File: src/rtl/systolic_result_drain_if.sv
// Result beat stream from systolic_result_drain to the downstream result bus/DMA.
// The master drives a beat and the slave accepts it with out_ready.
interface systolic_result_drain_if #(
  parameter int OUT_W = 32
);
  logic             out_valid;
  logic             out_ready;
  logic [OUT_W-1:0] out_data;
  logic [2:0]       out_idx;
  logic             out_last;

  modport master (
    output out_valid, out_data, out_idx, out_last,
    input  out_ready
  );

  modport slave (
    input  out_valid, out_data, out_idx, out_last,
    output out_ready
  );
endinterface

File: src/rtl/systolic_result_drain.sv
// Captures NUM_ROWS row results on done_in and streams them out as OUT_W beats.
// Define SYSTOLIC_DRAIN_REQUANT_EN to requantise each row by layer_scale into one beat per row.
module systolic_result_drain #(
  parameter int NUM_ROWS   = 4,
  parameter int RES_W      = 64,
  parameter int OUT_W      = 32,
  parameter int SCALE_FRAC = 16
) (
  input  logic                      clk,
  input  logic                      rst_n,
  input  logic                      done_in,
  input  logic [NUM_ROWS*RES_W-1:0] res_flat,
  input  logic [31:0]               layer_scale,
  input  logic                      clr_overrun,
  systolic_result_drain_if.master   out_if,
  output logic                      busy,
  output logic                      overrun
);

  localparam int ROW_W = (NUM_ROWS > 1) ? $clog2(NUM_ROWS) : 1;

  typedef enum logic [1:0] {
    IDLE   = 2'd0,
    SCALE  = 2'd1,
    STREAM = 2'd2
  } state_t;

`ifdef SYSTOLIC_DRAIN_REQUANT_EN
  localparam int     BEATS      = NUM_ROWS;
  localparam state_t TILE_ENTRY = SCALE;
`else
  localparam int     BEATS      = 2 * NUM_ROWS;
  localparam state_t TILE_ENTRY = STREAM;
`endif
  localparam logic [2:0] LAST_IDX = 3'(BEATS - 1);

  state_t           state_q, state_d;
  logic [RES_W-1:0] cap_q [NUM_ROWS];
  logic [2:0]       idx_q;
  logic             overrun_q;
  logic             xfer;
  logic             last_beat;
  logic             accept;
  logic [OUT_W-1:0] beat_data;

  assign xfer      = (state_q == STREAM) && out_if.out_ready;
  assign last_beat = (idx_q == LAST_IDX);
  // A new tile is taken when idle or exactly as the last beat of the current one leaves.
  assign accept    = done_in && ((state_q == IDLE) || (xfer && last_beat));

`ifdef SYSTOLIC_DRAIN_REQUANT_EN
  localparam int PROD_W = RES_W + 32;
  localparam logic signed [PROD_W-1:0] SAT_MAX = PROD_W'(64'sd2147483647);
  localparam logic signed [PROD_W-1:0] SAT_MIN = PROD_W'(-64'sd2147483648);
  localparam logic signed [PROD_W-1:0] ROUND   = PROD_W'(1) << (SCALE_FRAC - 1);

  logic [ROW_W-1:0]         row_q;
  logic [31:0]              scale_q;
  logic signed [PROD_W-1:0] prod;
  logic signed [PROD_W-1:0] rounded;
  logic signed [PROD_W-1:0] shifted;
  logic [OUT_W-1:0]         sat;

  // Sign-extended operands make the low PROD_W bits of the product the signed result.
  always_comb begin
    prod    = {{(PROD_W-RES_W){cap_q[row_q][RES_W-1]}}, cap_q[row_q]}
            * {{(PROD_W-32){scale_q[31]}}, scale_q};
    rounded = prod + ROUND;
    shifted = rounded >>> SCALE_FRAC;
    if (shifted > SAT_MAX) begin
      sat = OUT_W'(32'h7FFF_FFFF);
    end else if (shifted < SAT_MIN) begin
      sat = OUT_W'(32'h8000_0000);
    end else begin
      sat = shifted[OUT_W-1:0];
    end
  end

  always_ff @(posedge clk or negedge rst_n) begin
    if (!rst_n) begin
      row_q   <= '0;
      scale_q <= '0;
    end else if (accept) begin
      row_q   <= '0;
      scale_q <= layer_scale;
    end else if (state_q == SCALE) begin
      row_q   <= ROW_W'(row_q + 1'b1);
    end
  end
`else
  logic unused_scale;
  localparam int unused_frac = SCALE_FRAC;
  assign unused_scale = ^layer_scale;
`endif

  // NOTE: every variable gets a default before the case so no path can infer a latch.
  always_comb begin
    state_d = state_q;
    unique case (state_q)
      IDLE: begin
        if (done_in) state_d = TILE_ENTRY;
      end
`ifdef SYSTOLIC_DRAIN_REQUANT_EN
      SCALE: begin
        if (row_q == ROW_W'(NUM_ROWS - 1)) state_d = STREAM;
      end
`endif
      STREAM: begin
        if (xfer && last_beat) state_d = done_in ? TILE_ENTRY : IDLE;
      end
      default: state_d = IDLE;
    endcase
  end

  // NOTE: sequential state uses non-blocking assignments so every register samples pre-edge values.
  always_ff @(posedge clk or negedge rst_n) begin
    if (!rst_n) begin
      state_q   <= IDLE;
      idx_q     <= '0;
      overrun_q <= 1'b0;
    end else begin
      state_q <= state_d;
      if (accept) begin
        idx_q <= '0;
      end else if (xfer) begin
        idx_q <= last_beat ? 3'd0 : 3'(idx_q + 3'd1);
      end
      if (done_in && !accept) begin
        overrun_q <= 1'b1;
      end else if (clr_overrun) begin
        overrun_q <= 1'b0;
      end
    end
  end

  // NOTE: the capture buffer is reset explicitly so out_data reads 0 before the first tile.
  always_ff @(posedge clk or negedge rst_n) begin
    if (!rst_n) begin
      for (int i = 0; i < NUM_ROWS; i++) cap_q[i] <= '0;
    end else if (accept) begin
      for (int i = 0; i < NUM_ROWS; i++) cap_q[i] <= res_flat[i*RES_W +: RES_W];
`ifdef SYSTOLIC_DRAIN_REQUANT_EN
    end else if (state_q == SCALE) begin
      cap_q[row_q][OUT_W-1:0] <= sat;
`endif
    end
  end

  always_comb begin
    beat_data = '0;
    if (state_q == STREAM) begin
`ifdef SYSTOLIC_DRAIN_REQUANT_EN
      beat_data = cap_q[idx_q[ROW_W-1:0]][OUT_W-1:0];
`else
      beat_data = idx_q[0] ? cap_q[idx_q[ROW_W:1]][RES_W-1:OUT_W]
                           : cap_q[idx_q[ROW_W:1]][OUT_W-1:0];
`endif
    end
  end

  assign out_if.out_valid = (state_q == STREAM);
  assign out_if.out_data  = beat_data;
  assign out_if.out_idx   = idx_q;
  assign out_if.out_last  = (state_q == STREAM) && last_beat;
  assign busy             = (state_q != IDLE);
  assign overrun          = overrun_q;

endmodule

File: src/flat_wrapper.sv
// flat-port wrapper written by rule: the top's interface ports become plain ports
module systolic_result_drain_flat 
#(
  parameter int NUM_ROWS   = 4,
  parameter int RES_W      = 64,
  parameter int OUT_W      = 32,
  parameter int SCALE_FRAC = 16
)
  (clk, rst_n, done_in, res_flat, layer_scale, clr_overrun, busy, overrun, out_if_out_valid, out_if_out_data, out_if_out_idx, out_if_out_last, out_if_out_ready);
  systolic_result_drain_if #(.OUT_W(OUT_W)) out_if_i ();
  input  logic clk;
  input  logic rst_n;
  input  logic done_in;
  input  logic [NUM_ROWS*RES_W-1:0] res_flat;
  input  logic [31:0] layer_scale;
  input  logic clr_overrun;
  output logic busy;
  output logic overrun;
  output wire logic [$bits(out_if_i.out_valid)-1:0] out_if_out_valid;
  output wire logic [$bits(out_if_i.out_data)-1:0] out_if_out_data;
  output wire logic [$bits(out_if_i.out_idx)-1:0] out_if_out_idx;
  output wire logic [$bits(out_if_i.out_last)-1:0] out_if_out_last;
  input wire logic [$bits(out_if_i.out_ready)-1:0] out_if_out_ready;
  assign out_if_out_valid = out_if_i.out_valid;
  assign out_if_out_data = out_if_i.out_data;
  assign out_if_out_idx = out_if_i.out_idx;
  assign out_if_out_last = out_if_i.out_last;
  assign out_if_i.out_ready = out_if_out_ready;
  systolic_result_drain #(.NUM_ROWS(NUM_ROWS), .RES_W(RES_W), .OUT_W(OUT_W), .SCALE_FRAC(SCALE_FRAC)) u_core (.clk(clk), .rst_n(rst_n), .done_in(done_in), .res_flat(res_flat), .layer_scale(layer_scale), .clr_overrun(clr_overrun), .out_if(out_if_i), .busy(busy), .overrun(overrun));
endmodule
File: config.mk
export PLATFORM = asap7
export DESIGN_NAME = systolic_result_drain_flat
export DESIGN_NICKNAME = d
export VERILOG_FILES = /design/src/rtl/systolic_result_drain_if.sv /design/src/rtl/systolic_result_drain.sv /design/src/flat_wrapper.sv
export SDC_FILE = /design/constraint.sdc
export NUM_CORES = 1
export LEC_CHECK = 0
export BUFFER_PORTS_ARGS = -buffer_cell BUFx2_ASAP7_75t_R
export CORE_AREA = 1 1 15.8 30.6
export CORNER = WC
export CTS_CLUSTER_DIAMETER = 40
export DETAILED_ROUTE_END_ITERATION = 8
export DIE_AREA = 0 0 16.8 31.6
export PLACE_DENSITY = 0.77
export SLEW_MARGIN = 20
export SYNTH_ARGS = -nofsm -noshare
export SYNTH_HDL_FRONTEND = slang
export SYNTH_SLANG_ARGS = --single-unit
File: constraint.sdc
# times in ps, capacitances in fF
create_clock -name clk -period 859 [get_ports clk]
set_input_delay 171.8 -clock clk [delete_from_list [all_inputs] [get_ports clk]]
set_output_delay 171.8 -clock clk [all_outputs]
set_load 5 [all_outputs]
# After elaboration in Yosys (flattened, before gate mapping)
# Cells that the tools add are included.
# totals
ff_bits,262
latchBits,0
mem_bits_rw,0
romBits,0
in_bits,293
wordCells,40
memories,0
# op_classes
n_addsub,1
multipliers,0
div_mod_pow,0
order_cmp,1
n_eq_ne,4
shift,0
mux,14
n_bitwise,1
reduce_logical,12
# ops
cell,count
$bmux W64 S2,1
$mux W64,2
$mux W32,2
$mux W3,3
$mux W2,3
$reduce_bool A2 Y1,3
$logic_and A1 B1 Y1,5
$pmux W2 S2,1
$add A3 B1 Y3 const B,1
$eq A3 B3 Y1 const B,1
$ge A3 B3 Y1 const B,1
$not A2 Y3,1
$eq A2 B2 Y1 const B,1
$logic_not A2 Y1,1
$mux W1,2
$ne A2 B1 Y1 const B,1
$ne A2 B2 Y1 const B,1
$reduce_and A2 Y1,1
$logic_not A1 Y1,1
$logic_or A1 B1 Y1,1

# Logic depth before layout (Yosys ltp)
# Gate-level depths: netlist (run 1).
# depth
word_depth,8
ltp_mapped,7
mapped_depth_nobuf,4

# Worst setup path before layout (run 1)
# Ideal clock, no wire load.
# synth_timing
path_type,reg-to-output
start,register u_core.idx_q[1] (netlist: u_core.out_if.out_idx[1])
end,output out_if_out_data[18]
arrival_ps,383.2
t_required_ps,687.2
slack_ps,304.0
path_stages_with_launch,7
path_buffers,3
cell_sequence,DFFASRHQNx1 > BUFx2 > BUFx2 > BUFx2 > OA211x2 > NOR2x1 > AOI21x1
# synth_via
elab_chain_cells,6
# synth_rtl
item,line_no,source
"start, declared",systolic_result_drain.sv:39,logic [2:0] idx_q;
"start signal, assigned",systolic_result_drain.sv:126,idx_q <= last_beat ? 3'd0 : 3'(idx_q + 3'd1);
$not A2 Y3 (not written as such),"systolic_result_drain.sv:155, systolic_result_drain.sv:156",
$bmux W64 S2,"systolic_result_drain.sv:155, systolic_result_drain.sv:156",
$mux W64 (not written as such) (2 in series),systolic_result_drain.sv:155,beat_data = idx_q[0] ? cap_q[idx_q[ROW_W:1]][RES_W-1:OUT_W]
$mux W32,systolic_result_drain.sv:155,
$mux W32,systolic_result_drain.sv:151,if (state_q == STREAM) begin
"end, declared",flat_wrapper.sv:20,output wire logic [$bits(out_if_i.out_data)-1:0] out_if_out_data;
# No other way between the ends. The select of a mux whose other input is x is not followed.

# Worst setup path after layout (run 1)
# layout_timing
start,register u_core.idx_q[1] (netlist: u_core.out_if.out_idx[1])
end,output out_if_out_data[11]
# The elaborated chain is that of the path after synthesis.

==> flow_summary.rst, run 1 <==
.. list-table::
   :header-rows: 1

   * - Metric
     - Value
   * - ANT nets after route
     - 0
   * - Vias per inst
     - 7.77
   * - Relative area change from synthesis to final layout
     - 6.41%
   * - Maximum number of pins on one net before global-route repair
     - 97
   * - Max Cap Violations
     - 0
   * - Cell count after synthesis
     - 1637
   * - Clock network latency to the later pin of the worst-skew pair
     - 120 ps
   * - Post-synthesis share of cell area spent on xor and xnor gates
     - 0%
   * - Post-Route Utilization
     - 55.8%
   * - Height of the die
     - 31.6 um
   * - Leak Pwr
     - 2020 nW
   * - Per-instance average area after synthesis
     - 0.139 um2
   * - Fraction of final layout cells with drive strength greater than 1
     - 30.5%
   * - Library cell occupying the most area in the post-synthesis netlist
     - DFFASRHQNx1
   * - Simple-gate share of the synthesized area
     - 16.5%
   * - Via count of the first global-routing pass
     - 14486
   * - Number of ports placed on the die boundary
     - 332
   * - Clock buffers created by TritonCTS
     - 15
   * - Combinational family with the most area after synthesis
     - compound AO/OA/AOI/OAI gates
   * - Number of DRC markers in iteration 0
     - 652
   * - Portion of the post-synthesis area used by sequential elements
     - 43.5%
   * - Final Non-Filler Cells
     - 2056
   * - Leading register cell type out of synthesis
     - DFFASRHQNx1
   * - Largest stage delay on the critical path
     - 111 ps
   * - Share of the cycle needed by the critical path after routing
     - 97.3%
   * - Root buffer cell
     - BUFx8
   * - Ant. Diodes
     - 0
   * - Measured slew at the worst slew-check pin
     - 275 ps
   * - Cell area after layout
     - 242 um2
   * - Die Outline Area
     - 531 um2
   * - Initial core utilization
     - 52.4%
   * - Worst clock skew
     - 12.4 ps
   * - Number of synthesis warnings
     - 1
   * - Total power density per cell area
     - 6720 nW/um2
   * - Cell with the most instances on the worst path
     - BUFx6f
   * - Count of final setup violators
     - 0
   * - FFs w/ async S/R, synth
     - 100%
   * - Data arrival time of the critical path
     - 664 ps
   * - Residual DRC count
     - 0
   * - Remaining global-route overflow
     - 0
   * - RSZ-0062 raised after global routing
     - no
   * - Routed via count
     - 15969
   * - Number of core rows
     - 109
   * - Maximum operating frequency
     - 1.20 GHz
   * - Wire length per cell after detailed routing
     - 2.89 um
   * - Largest buffer count on any clock path
     - 3
   * - Worst setup path category
     - reg2out
   * - Count of final max-slew check failures
     - 0
   * - Worst-path cell chain
     - BUFx6f, BUFx6f, BUFx24, BUFx16f, NAND2x1, OA211x2, NOR2x1, AOI21x1, BUFx2
   * - TritonCTS clock tree
     - done
   * - Number of distinct standard cells referenced by the synthesized netlist
     - 24
   * - Maximum level of the CTS H-tree
     - 1
   * - Main area contributors after synthesis
     - DFFASRHQNx1, AO32x1, BUFx2, NOR2x1, AND2x2
   * - Worst hold-check path type
     - in2reg
   * - CP Max Fanout
     - 44
   * - Worst Path Required
     - 687 ps
   * - WP buf/inv
     - 5
   * - First-pass GRT wire length
     - 8.64 mm
   * - Critical path's top delay family
     - buffers and inverters
   * - Critical Path End Type
     - primary output
   * - Most frequent cells in the layout
     - BUFx2, DFFASRHQNx1, TIEHIx1
   * - Number of flip-flops and latches in the synthesized netlist
     - 261
   * - Synthesized-area fraction occupied by ao, oa, aoi and oai cells
     - 22.9%
   * - CP Launch Type
     - flip-flop
   * - Setup repair bufs after CTS
     - 0
   * - Core footprint
     - 434 um2
   * - Total negative setup slack
     - 0 ps
   * - Final wirelength
     - 5.94 mm
   * - Setup slack of the worst register-to-register path
     - 198 ps
   * - Die width
     - 16.8 um
   * - Proportion of netlist area held by the largest area contributor
     - 43.5%
   * - Slew margin rel.
     - 14.0%
   * - Clock transition time at the flip-flop clock pins of the worst setup and hold paths
     - 26 ps
   * - Number of iterations in the first detailed-routing pass
     - 4
   * - Detailed-placement wirelength estimate
     - 4.22 mm
   * - Final hold violation count
     - 0
   * - Fin nets
     - 2123
   * - Largest voltage drop on the vdd net
     - 2.57 mV
   * - Buffers on Ports
     - 299
   * - Total cell area at the placement stage
     - 235 um2
   * - Minimum clock period after layout
     - 836 ps
   * - Placed cells
     - 2029
   * - Post-CTS Resized
     - 0
   * - Sinks on the clock net
     - 261
   * - Cell area after technology mapping
     - 227 um2
   * - # hold bufs at CTS
     - 0
   * - Routability-driven placement congestion ratio
     - 0.585
   * - GRT Overall Usage
     - 13.1%
   * - Slowest library cell on the worst path
     - DFFASRHQNx1
   * - Adder-cell share of the synthesized area
     - 0%
   * - Most frequent standard cell in the layout excluding fill and tap cells
     - BUFx2
   * - Status
     - completed
==> final cells by class <==
cell class                      instances  area, um2
Timing Repair Buffer                  335       26.4
Multi-Input combinational cell        884       89.7
Tie cell                              261       11.4
Clock buffer                           21       5.28
Sequential cell                       261       98.9
Tap cell                              218       6.36
Clock inverter                          4      0.729
Inverter                               72       3.22
Fill cell                            2173        192
==> registers in the layout, indices dropped and copies added, names as in the netlist <==
signal / flops
u_core.cap_q: 256
u_core.out_if.out_idx: 3
u_core.overrun: 1
u_core.state_q: 1
==> synth_stat cells, types with 7 or more instances <==
cell and n:
AND2x2 130, AO21x1 67, AO221x1 32, AO32x1 256, AOI21x1 32, BUFx12f 20
BUFx2 342, BUFx3 50, BUFx6f 7, DFFASRHQNx1 261, INVx1 71, NAND2x1 66
NOR2x1 226, OA211x2 65
==> logic make-up (layout without fill, tap and decap cells) <==
kind of cell    Yosys count  after routing
buf+inv                 491            432
compound gates          455            455
simple gates            429            429
flops                   261            261
other cells               1            261
==> worst reg2reg max path: stages, from the launching register on <==
cell	delay, ps
DFFASRHQNx1	111
BUFx6f	57
BUFx6f	68
OR3x1	92
OAI21x1	99
BUFx6f	108
AO32x1	89
==> report_power, final <==
part           switching (mW)  total (mW)  internal (mW)  leakage (nW)
registers              0.0913       0.581          0.489           619
logic                   0.434       0.842          0.407          1280
clock network           0.100       0.203          0.103           122
total                   0.625        1.63           1.00          2020
==> path summary, 6_finish.rpt <==
path,startpoint,cells past startpoint,end
max,u_core.out_if.out_idx[1],9,out_if_out_data[11]
min,clr_overrun,2,u_core.overrun
max reg2reg,u_core.out_if.out_idx[1],6,u_core.cap_q[203]
min reg2reg,u_core.overrun,1,u_core.overrun
max in group asynchronous,rst_n,2,u_core.cap_q[68]
min in group asynchronous,rst_n,1,u_core.cap_q[49]
==> through the flow <==
step	setup WS [ps]	hold slack, ps	power, mW
4_1_cts	35.4	56.2	1.62
3_3_place_gp	170	82.4	1.41
6_report	22.9	59.9	1.63
5_1_grt	4.77	56.4	1.68
2_1_floorplan	304	78.8	1.42
3_5_place_dp	169	85.4	1.42
==> layer usage <==
layer  vias up  track usage [%]  routed length (um)
M1        5656                -                   -
M2        8784             28.3                1820
M3        1376             28.1                3100
M4         151             3.91                 793
M5           2             3.53                 225
M6           0                0                   2
M7           -                0                   0
No activity file was read; power rests on OpenSTA's default activity.
==> run 2: changes to the inputs <==
--- a/config.mk
+++ b/config.mk
@@ -16,3 +16,4 @@
 export SYNTH_ARGS = -nofsm -noshare
 export SYNTH_HDL_FRONTEND = slang
 export SYNTH_SLANG_ARGS = --single-unit
+export TNS_END_PERCENT = 5
==> constraint.sdc (replaced) <==
# times in ps, capacitances in fF
create_clock -name clk -period 875 [get_ports clk]
set_input_delay 175 -clock clk [delete_from_list [all_inputs] [get_ports clk]]
set_output_delay 175 -clock clk [all_outputs]
set_load 5 [all_outputs]
==> run 2 against run 1 <==
  * Clock-buffer cell count is the same
  * Clock skew down 0.41 ps
  * Sequential power shrank 2%
  * Global-route usage down 0.12 points
  * Critical path depth shrank 1
  * Critical path type unchanged
  * Largest power group unchanged
==> flow_summary.rst, run 2 (synthesis gave the netlist of run 1 again) <==
.. list-table::
   :header-rows: 1

   * - Metric
     - Value
   * - GRT Overall Usage
     - 13.0% (-0.12 points)
   * - Sinks on the clock net
     - 261 (unchanged)
   * - Root buffer cell
     - BUFx8
   * - Number of ports placed on the die boundary
     - 332 (unchanged)
   * - Fin nets
     - 2131 (+0.38%)
   * - Worst setup path category
     - reg2out
   * - RSZ-0062 raised after global routing
     - no
   * - Most flop-heavy register
     - u_core.cap_q
   * - Max Cap Violations
     - 0 (unchanged)
   * - Remaining global-route overflow
     - 0 (unchanged)
   * - Number of iterations in the first detailed-routing pass
     - 5 (+1)
   * - Filler instances
     - 2186 (+0.60%)
   * - Placed cells
     - 2030 (+0.049%)
   * - Number of flip-flops under the largest register name
     - 256 (unchanged)
   * - Clock transition time at the flip-flop clock pins of the worst setup and hold paths
     - 26 ps (about the same)
   * - Die Outline Area
     - 531 um2 (unchanged)
   * - Slew margin rel.
     - 22.9% (+8.9 points)
   * - TritonCTS clock tree
     - done
   * - Sequential cell area
     - 98.9 um2 (unchanged)
   * - Clock network latency to the later pin of the worst-skew pair
     - 120 ps (about the same)
   * - Largest buffer count on any clock path
     - 3 (unchanged)
   * - Leak Pwr
     - 2080 nW (+2.8%)
   * - Clock buffers created by TritonCTS
     - 15 (unchanged)
   * - Area used by multi-input combinational logic
     - 89.7 um2 (unchanged)
   * - Routed via count
     - 16235 (+1.7%)
   * - Ant. Diodes
     - 0 (unchanged)
   * - Via count of the first global-routing pass
     - 14549 (+0.43%)
   * - Post-CTS Resized
     - 0 (unchanged)
   * - Initial core utilization
     - 52.4% (unchanged)
   * - Data arrival time of the critical path
     - 644 ps (-20 ps)
   * - Final Non-Filler Cells
     - 2063 (+0.34%)
   * - Overall Power
     - 1.60 mW (-1.8%)
   * - Final wirelength
     - 5.85 mm (-1.6%)
   * - Minimum clock period after layout
     - 819 ps
   * - Maximum level of the CTS H-tree
     - 1 (unchanged)
   * - Measured slew at the worst slew-check pin
     - 247 ps (-28.4 ps)
   * - Wire length per cell after detailed routing
     - 2.83 um (-1.9%)
   * - Most frequent standard cell in the layout excluding fill and tap cells
     - BUFx2
   * - Share of the cycle needed by the critical path after routing
     - 93.6%
   * - Total negative setup slack
     - 0 ps (unchanged)
   * - Buffers on Ports
     - 299 (unchanged)
   * - Residual DRC count
     - 0 (unchanged)
   * - Critical Path End Type
     - primary output
   * - Vias per inst
     - 7.87 (+1.3%)
   * - Post-Route Utilization
     - 56.1% (+0.34 points)
   * - Height of the die
     - 31.6 um (unchanged)
   * - CP Max Fanout
     - 42 (-4.5%)
   * - Total power density per cell area
     - 6570 nW/um2 (-2.4%)
   * - Worst Path Required
     - 700 ps (+13 ps)
   * - Fraction of final layout cells with drive strength greater than 1
     - 30.8% (+0.26 points)
   * - Largest voltage drop on the vdd net
     - 2.97 mV (+15%)
   * - Count of final max-slew check failures
     - 0 (unchanged)
   * - Number of DRC markers in iteration 0
     - 529 (-19%)
   * - Maximum operating frequency
     - 1.22 GHz
   * - Worst hold-check path type
     - in2reg
   * - Cell area after layout
     - 243 um2 (+0.60%)
   * - Routability-driven placement congestion ratio
     - 0.585 (+0.14%)
   * - Number of core rows
     - 109 (unchanged)
   * - Relative area change from synthesis to final layout
     - 7.05%
   * - Detailed-placement wirelength estimate
     - 4.18 mm (-1.0%)
   * - Most frequent cells in the layout
     - BUFx2, DFFASRHQNx1, TIEHIx1
   * - Setup repair bufs after CTS
     - 0 (unchanged)
   * - Maximum number of pins on one net before global-route repair
     - 112 (+15%)
   * - ANT nets after route
     - 0 (unchanged)
   * - Final hold violation count
     - 0 (unchanged)
   * - Die width
     - 16.8 um (unchanged)
   * - Core footprint
     - 434 um2 (unchanged)
   * - CP Launch Type
     - flip-flop
   * - # hold bufs at CTS
     - 0 (unchanged)
   * - First-pass GRT wire length
     - 8.61 mm (-0.34%)
   * - Total cell area at the placement stage
     - 235 um2 (about the same)
   * - Status
     - completed
   * - Count of final setup violators
     - 0 (unchanged)
   * - Worst clock skew
     - 12.0 ps (-0.407 ps)
run 2: cell count changes in the layout (fill, tap and decap cells not counted), moves of 2 or more:
cell     delta
BUFx12f     +2
BUFx16f     +2
BUFx6f      +2
INVx5       -2
BUFx10      +2
run 2: where the power goes:
part           total (mW)  switching (mW)  internal, mW
registers           0.572          0.0905         0.480
logic               0.826           0.423         0.401
clock network       0.201          0.0960         0.105
run 2: final timing paths:
| kind | from | end | slack, ps | depth (start not counted) |
|---|---|---|---|---|
| max | u_core.out_if.out_idx[1] | out_if_out_data[11] | 56 | 8 |
| min | clr_overrun | u_core.overrun | 64 | 2 |
| max reg2reg | u_core.out_if.out_idx[1] | u_core.cap_q[70] | 239 | 6 |
| min reg2reg | u_core.overrun | u_core.overrun | 88 | 1 |
| max in group asynchronous | rst_n | u_core.cap_q[180] | 550 | 2 |
| min in group asynchronous | rst_n | u_core.cap_q[49] | 78 | 1 |
run 2: layout make-up:
| class | count | area share [%] |
|---|---|---|
| tap | 218 | 2.61 |
| timing repair buffer | 343 | 11.4 |
| tie | 261 | 4.69 |
| multi-input combinational | 884 | 36.8 |
| clock inverter | 3 | 0.222 |
| clock buffer | 21 | 2.26 |
| sequential | 261 | 40.6 |
| inverter | 72 | 1.32 |
run 2: per-layer routing:
| metal | up-vias | track usage, % | routed length, um |
|---|---|---|---|
| M4 | 142 | 3.83 | 798 |
| M3 | 1476 | 27.7 | 3050 |
| M5 | 0 | 3.12 | 207 |
| M1 | 5671 | - | - |
| M7 | - | 0 | 0 |
| M6 | 0 | 0 | 0 |
| M2 | 8946 | 28.5 | 1790 |
run 2: metrics by stage:
step | hold WS, ps | setup WS (ps)
after detailed placement | 86.1 | 188
after floorplan | 78.8 | 317
after global routing | 56.7 | 35.8
after global placement | 82.4 | 192
final | 64.1 | 56.1
after CTS | 60.5 | 56.2
run 2: critical path, stage by stage, from the launching register on:
cell	delay, ps
DFFASRHQNx1	136
BUFx6f	52
BUFx16f	36
BUFx16f	60
NAND2x1	31
OA211x2	51
NOR2x1	34
AOI21x1	25
BUFx2	53
==> run 3: changes to the inputs <==
--- a/config.mk
+++ b/config.mk
@@ -12,6 +12,7 @@
 export DETAILED_ROUTE_END_ITERATION = 8
 export DIE_AREA = 0 0 16.8 31.6
 export PLACE_DENSITY = 0.77
+export RECOVER_POWER = 25
 export SLEW_MARGIN = 20
 export SYNTH_ARGS = -nofsm -noshare
 export SYNTH_HDL_FRONTEND = slang
==> run 3 against run 2 <==
  * The run now ends with max-slew violations unresolved
  * Largest power group unchanged
  * Clock-buffer cell count did not move
  * Cell count unchanged
  * Sequential share of layout area barely moved
  * Total power is essentially flat
==> flow_summary.rst, run 3 (synthesis gave the netlist of run 1 again) <==
.. list-table::
   :header-rows: 1

   * - Metric
     - Value
   * - Status
     - finished, violations left
   * - Failing checks
     - max-slew violations
   * - Sinks on the clock net
     - 261 (unchanged)
   * - Height of the die
     - 31.6 um (unchanged)
   * - Share of the cycle needed by the critical path after routing
     - 93.4% (-0.15 points)
   * - Cell area after layout
     - 243 um2 (about the same)
   * - M3 wirelength from detailed routing
     - 3.07 mm (+0.79%)
   * - Most frequent standard cell in the layout excluding fill and tap cells
     - BUFx2
   * - Worst clock skew
     - 11.5 ps (-0.487 ps)
   * - Post-Place Setup Slack
     - 188 ps (unchanged)
   * - CP Launch Type
     - flip-flop
   * - WP buf/inv
     - 4 (unchanged)
   * - Slew margin rel.
     - -87.2% (-110 points)
   * - Worst Path Required
     - 700 ps (about the same)
   * - Maximum operating frequency
     - 1.22 GHz (+0.17%)
   * - Residual DRC count
     - 0 (unchanged)
   * - Share of power burned in combinational logic
     - 51.7% (about the same)
   * - Total power density per cell area
     - 6580 nW/um2 (+0.18%)
   * - First-pass GRT wire length
     - 8.61 mm (unchanged)
   * - Clock transition time at the flip-flop clock pins of the worst setup and hold paths
     - 26 ps (about the same)
   * - Share of total power in sequential cells
     - 35.8% (about the same)
   * - Number of iterations in the first detailed-routing pass
     - 4 (-1)
   * - Routed via count
     - 16286 (+0.31%)
   * - Worst setup path category
     - reg2out
   * - Clock network latency to the later pin of the worst-skew pair
     - 119 ps (about the same)
   * - Leak Pwr
     - 2070 nW (-0.28%)
   * - Core footprint
     - 434 um2 (unchanged)
   * - Data arrival time of the critical path
     - 643 ps (about the same)
   * - Post-Route Utilization
     - 56.1% (about the same)
   * - Cell with the most instances on the worst path
     - BUFx16f
   * - Measured slew at the worst slew-check pin
     - 599 ps (+352 ps)
   * - Final hold violation count
     - 0 (unchanged)
   * - Min-Delay Endpoint
     - u_core.overrun
   * - Most frequent cells in the layout
     - BUFx2, DFFASRHQNx1, TIEHIx1
   * - Worst-path cell chain
     - BUFx6f, BUFx16f, BUFx16f, NAND2x1, OA211x2, NOR2x1, AOI21x1, BUFx2
   * - Largest stage delay on the critical path
     - 136 ps (about the same)
   * - Die width
     - 16.8 um (unchanged)
   * - M2 Wirelength
     - 1.82 mm (+1.2%)
   * - Fin nets
     - 2131 (unchanged)
   * - Total negative setup slack
     - 0 ps (unchanged)
   * - Minimum clock period after layout
     - 818 ps (-1.35 ps)
   * - Detailed-placement wirelength estimate
     - 4.18 mm (unchanged)
   * - Largest buffer count on any clock path
     - 3 (unchanged)
   * - Most flop-heavy register
     - u_core.cap_q
   * - Launch point of the worst reg-to-reg path
     - u_core.out_if.out_idx[1]
   * - Ant. Diodes
     - 0 (unchanged)
   * - Die Outline Area
     - 531 um2 (unchanged)
   * - Largest voltage drop on the vdd net
     - 2.97 mV (+0.11%)
   * - Fraction of final layout cells with drive strength greater than 1
     - 30.8% (unchanged)
   * - RSZ-0062 raised after global routing
     - no
   * - Slowest library cell on the worst path
     - DFFASRHQNx1
   * - GRT Overall Usage
     - 13.0% (unchanged)
   * - Setup slack of the worst register-to-register path
     - 236 ps (-2 ps)
   * - Setup repair bufs after CTS
     - 0 (unchanged)
   * - Share of power burned in the clock network
     - 12.6% (about the same)
   * - Remaining global-route overflow
     - 0 (unchanged)
   * - TritonCTS clock tree
     - done
   * - Placed cells
     - 2030 (unchanged)
   * - Final wirelength
     - 5.87 mm (+0.34%)
   * - Depth of the worst hold-timing path
     - 2 (unchanged)
   * - Max Cap Violations
     - 0 (unchanged)
   * - Total cell area at the placement stage
     - 235 um2 (unchanged)
   * - Number of core rows
     - 109 (unchanged)
   * - Buffers on Ports
     - 299 (unchanged)
   * - Critical R2R Capture
     - u_core.cap_q[70]
   * - Vias per inst
     - 7.89 (+0.31%)
   * - Critical path's top delay family
     - buffers and inverters
   * - Post-route worst setup slack
     - 57.5 ps (+1.35 ps)
   * - Maximum level of the CTS H-tree
     - 1 (unchanged)
   * - Number of DRC markers in iteration 0
     - 530 (+0.19%)
   * - Maximum number of pins on one net before global-route repair
     - 112 (unchanged)
   * - # hold bufs at CTS
     - 0 (unchanged)
   * - Cell-internal power
     - 987 uW (about the same)
   * - Origin of the worst min-delay path
     - clr_overrun
   * - ANT nets after route
     - 0 (unchanged)
   * - Clock buffers created by TritonCTS
     - 15 (unchanged)
   * - Initial core utilization
     - 52.4% (unchanged)
   * - Net Sw Frac
     - 38.2% (about the same)
   * - Critical Path End Type
     - primary output
   * - Root buffer cell
     - BUFx8
   * - Count of final max-slew check failures
     - 268 (+268)
   * - Number of flip-flops under the largest register name
     - 256 (unchanged)
   * - Count of cells along the worst register-to-register path
     - 6 (unchanged)
   * - Routability-driven placement congestion ratio
     - 0.585 (unchanged)
   * - Routed wl M4
     - 776 um (-2.8%)
   * - CP Max Fanout
     - 42 (unchanged)
   * - Count of final setup violators
     - 0 (unchanged)
   * - Via count of the first global-routing pass
     - 14549 (unchanged)
   * - Worst hold-check path type
     - in2reg
   * - Final Non-Filler Cells
     - 2063 (unchanged)
   * - Worst path depth
     - 8 (unchanged)
   * - Switching Power
     - 610 uW (+0.14%)
   * - Wire length per cell after detailed routing
     - 2.84 um (+0.34%)
   * - Relative area change from synthesis to final layout
     - 6.95% (about the same)
   * - Number of ports placed on the die boundary
     - 332 (unchanged)
   * - Post-CTS Resized
     - 0 (unchanged)
run 3: cell type report:
cell class,count,area [um2]
tap,218,6.36
multi-input combinational,884,89.7
tie,261,11.4
clock inverter,3,0.539
clock buffer,21,5.51
sequential,261,98.9
timing repair buffer,343,27.6
inverter,72,3.22
fill,2191,191
run 3: worst max-delay path by stage:
stage	startpoint	end	slack (ps)
2_1_floorplan	u_core.out_if.out_idx[1]	out_if_out_data[18]	317
3_3_place_gp	u_core.out_if.out_idx[1]	out_if_out_data[25]	192
3_5_place_dp	u_core.out_if.out_idx[1]	out_if_out_data[25]	188
4_1_cts	u_core.out_if.out_idx[1]	out_if_out_data[25]	56
5_1_grt	u_core.out_if.out_idx[1]	out_if_out_data[25]	36
6_report	u_core.out_if.out_idx[1]	out_if_out_data[11]	57
run 3: metal layers:
| metal | vias up | share of wire [%] | track usage [%] |
|---|---|---|---|
| M2 | 9034 | 31 | 28.5 |
| M5 | 0 | 3.5 | 3.12 |
| M4 | 129 | 13 | 3.83 |
| M1 | 5671 | - | - |
| M6 | 0 | 0 | 0 |
| M3 | 1452 | 52 | 27.7 |
| M7 | - | 0 | 0 |
run 3: worst register-to-register path, stage by stage (launching register included):
cell and delay, ps:
DFFASRHQNx1 136, BUFx3 92, OR3x1 97, OAI21x1 49
BUFx6f 70, BUFx16f 84, AO32x1 78
run 3: through the flow:
| step | power [mW] | hold slack (ps) |
|---|---|---|
| 2_1_floorplan | 1.39 | 78.8 |
| 3_3_place_gp | 1.38 | 82.4 |
| 3_5_place_dp | 1.39 | 86.1 |
| 4_1_cts | 1.59 | 60.5 |
| 5_1_grt | 1.65 | 56.7 |
| 6_report | 1.60 | 64.3 |
run 3: power by group through the flow:
stage / Clock, mW / Combinational [mW] / Sequential, mW
after detailed placement: 0 / 0.814 / 0.577
after CTS: 0.203 / 0.817 / 0.572
after global routing: 0.211 / 0.861 / 0.580
final: 0.201 / 0.826 / 0.572
after floorplan: 0 / 0.828 / 0.564
after global placement: 0 / 0.805 / 0.574
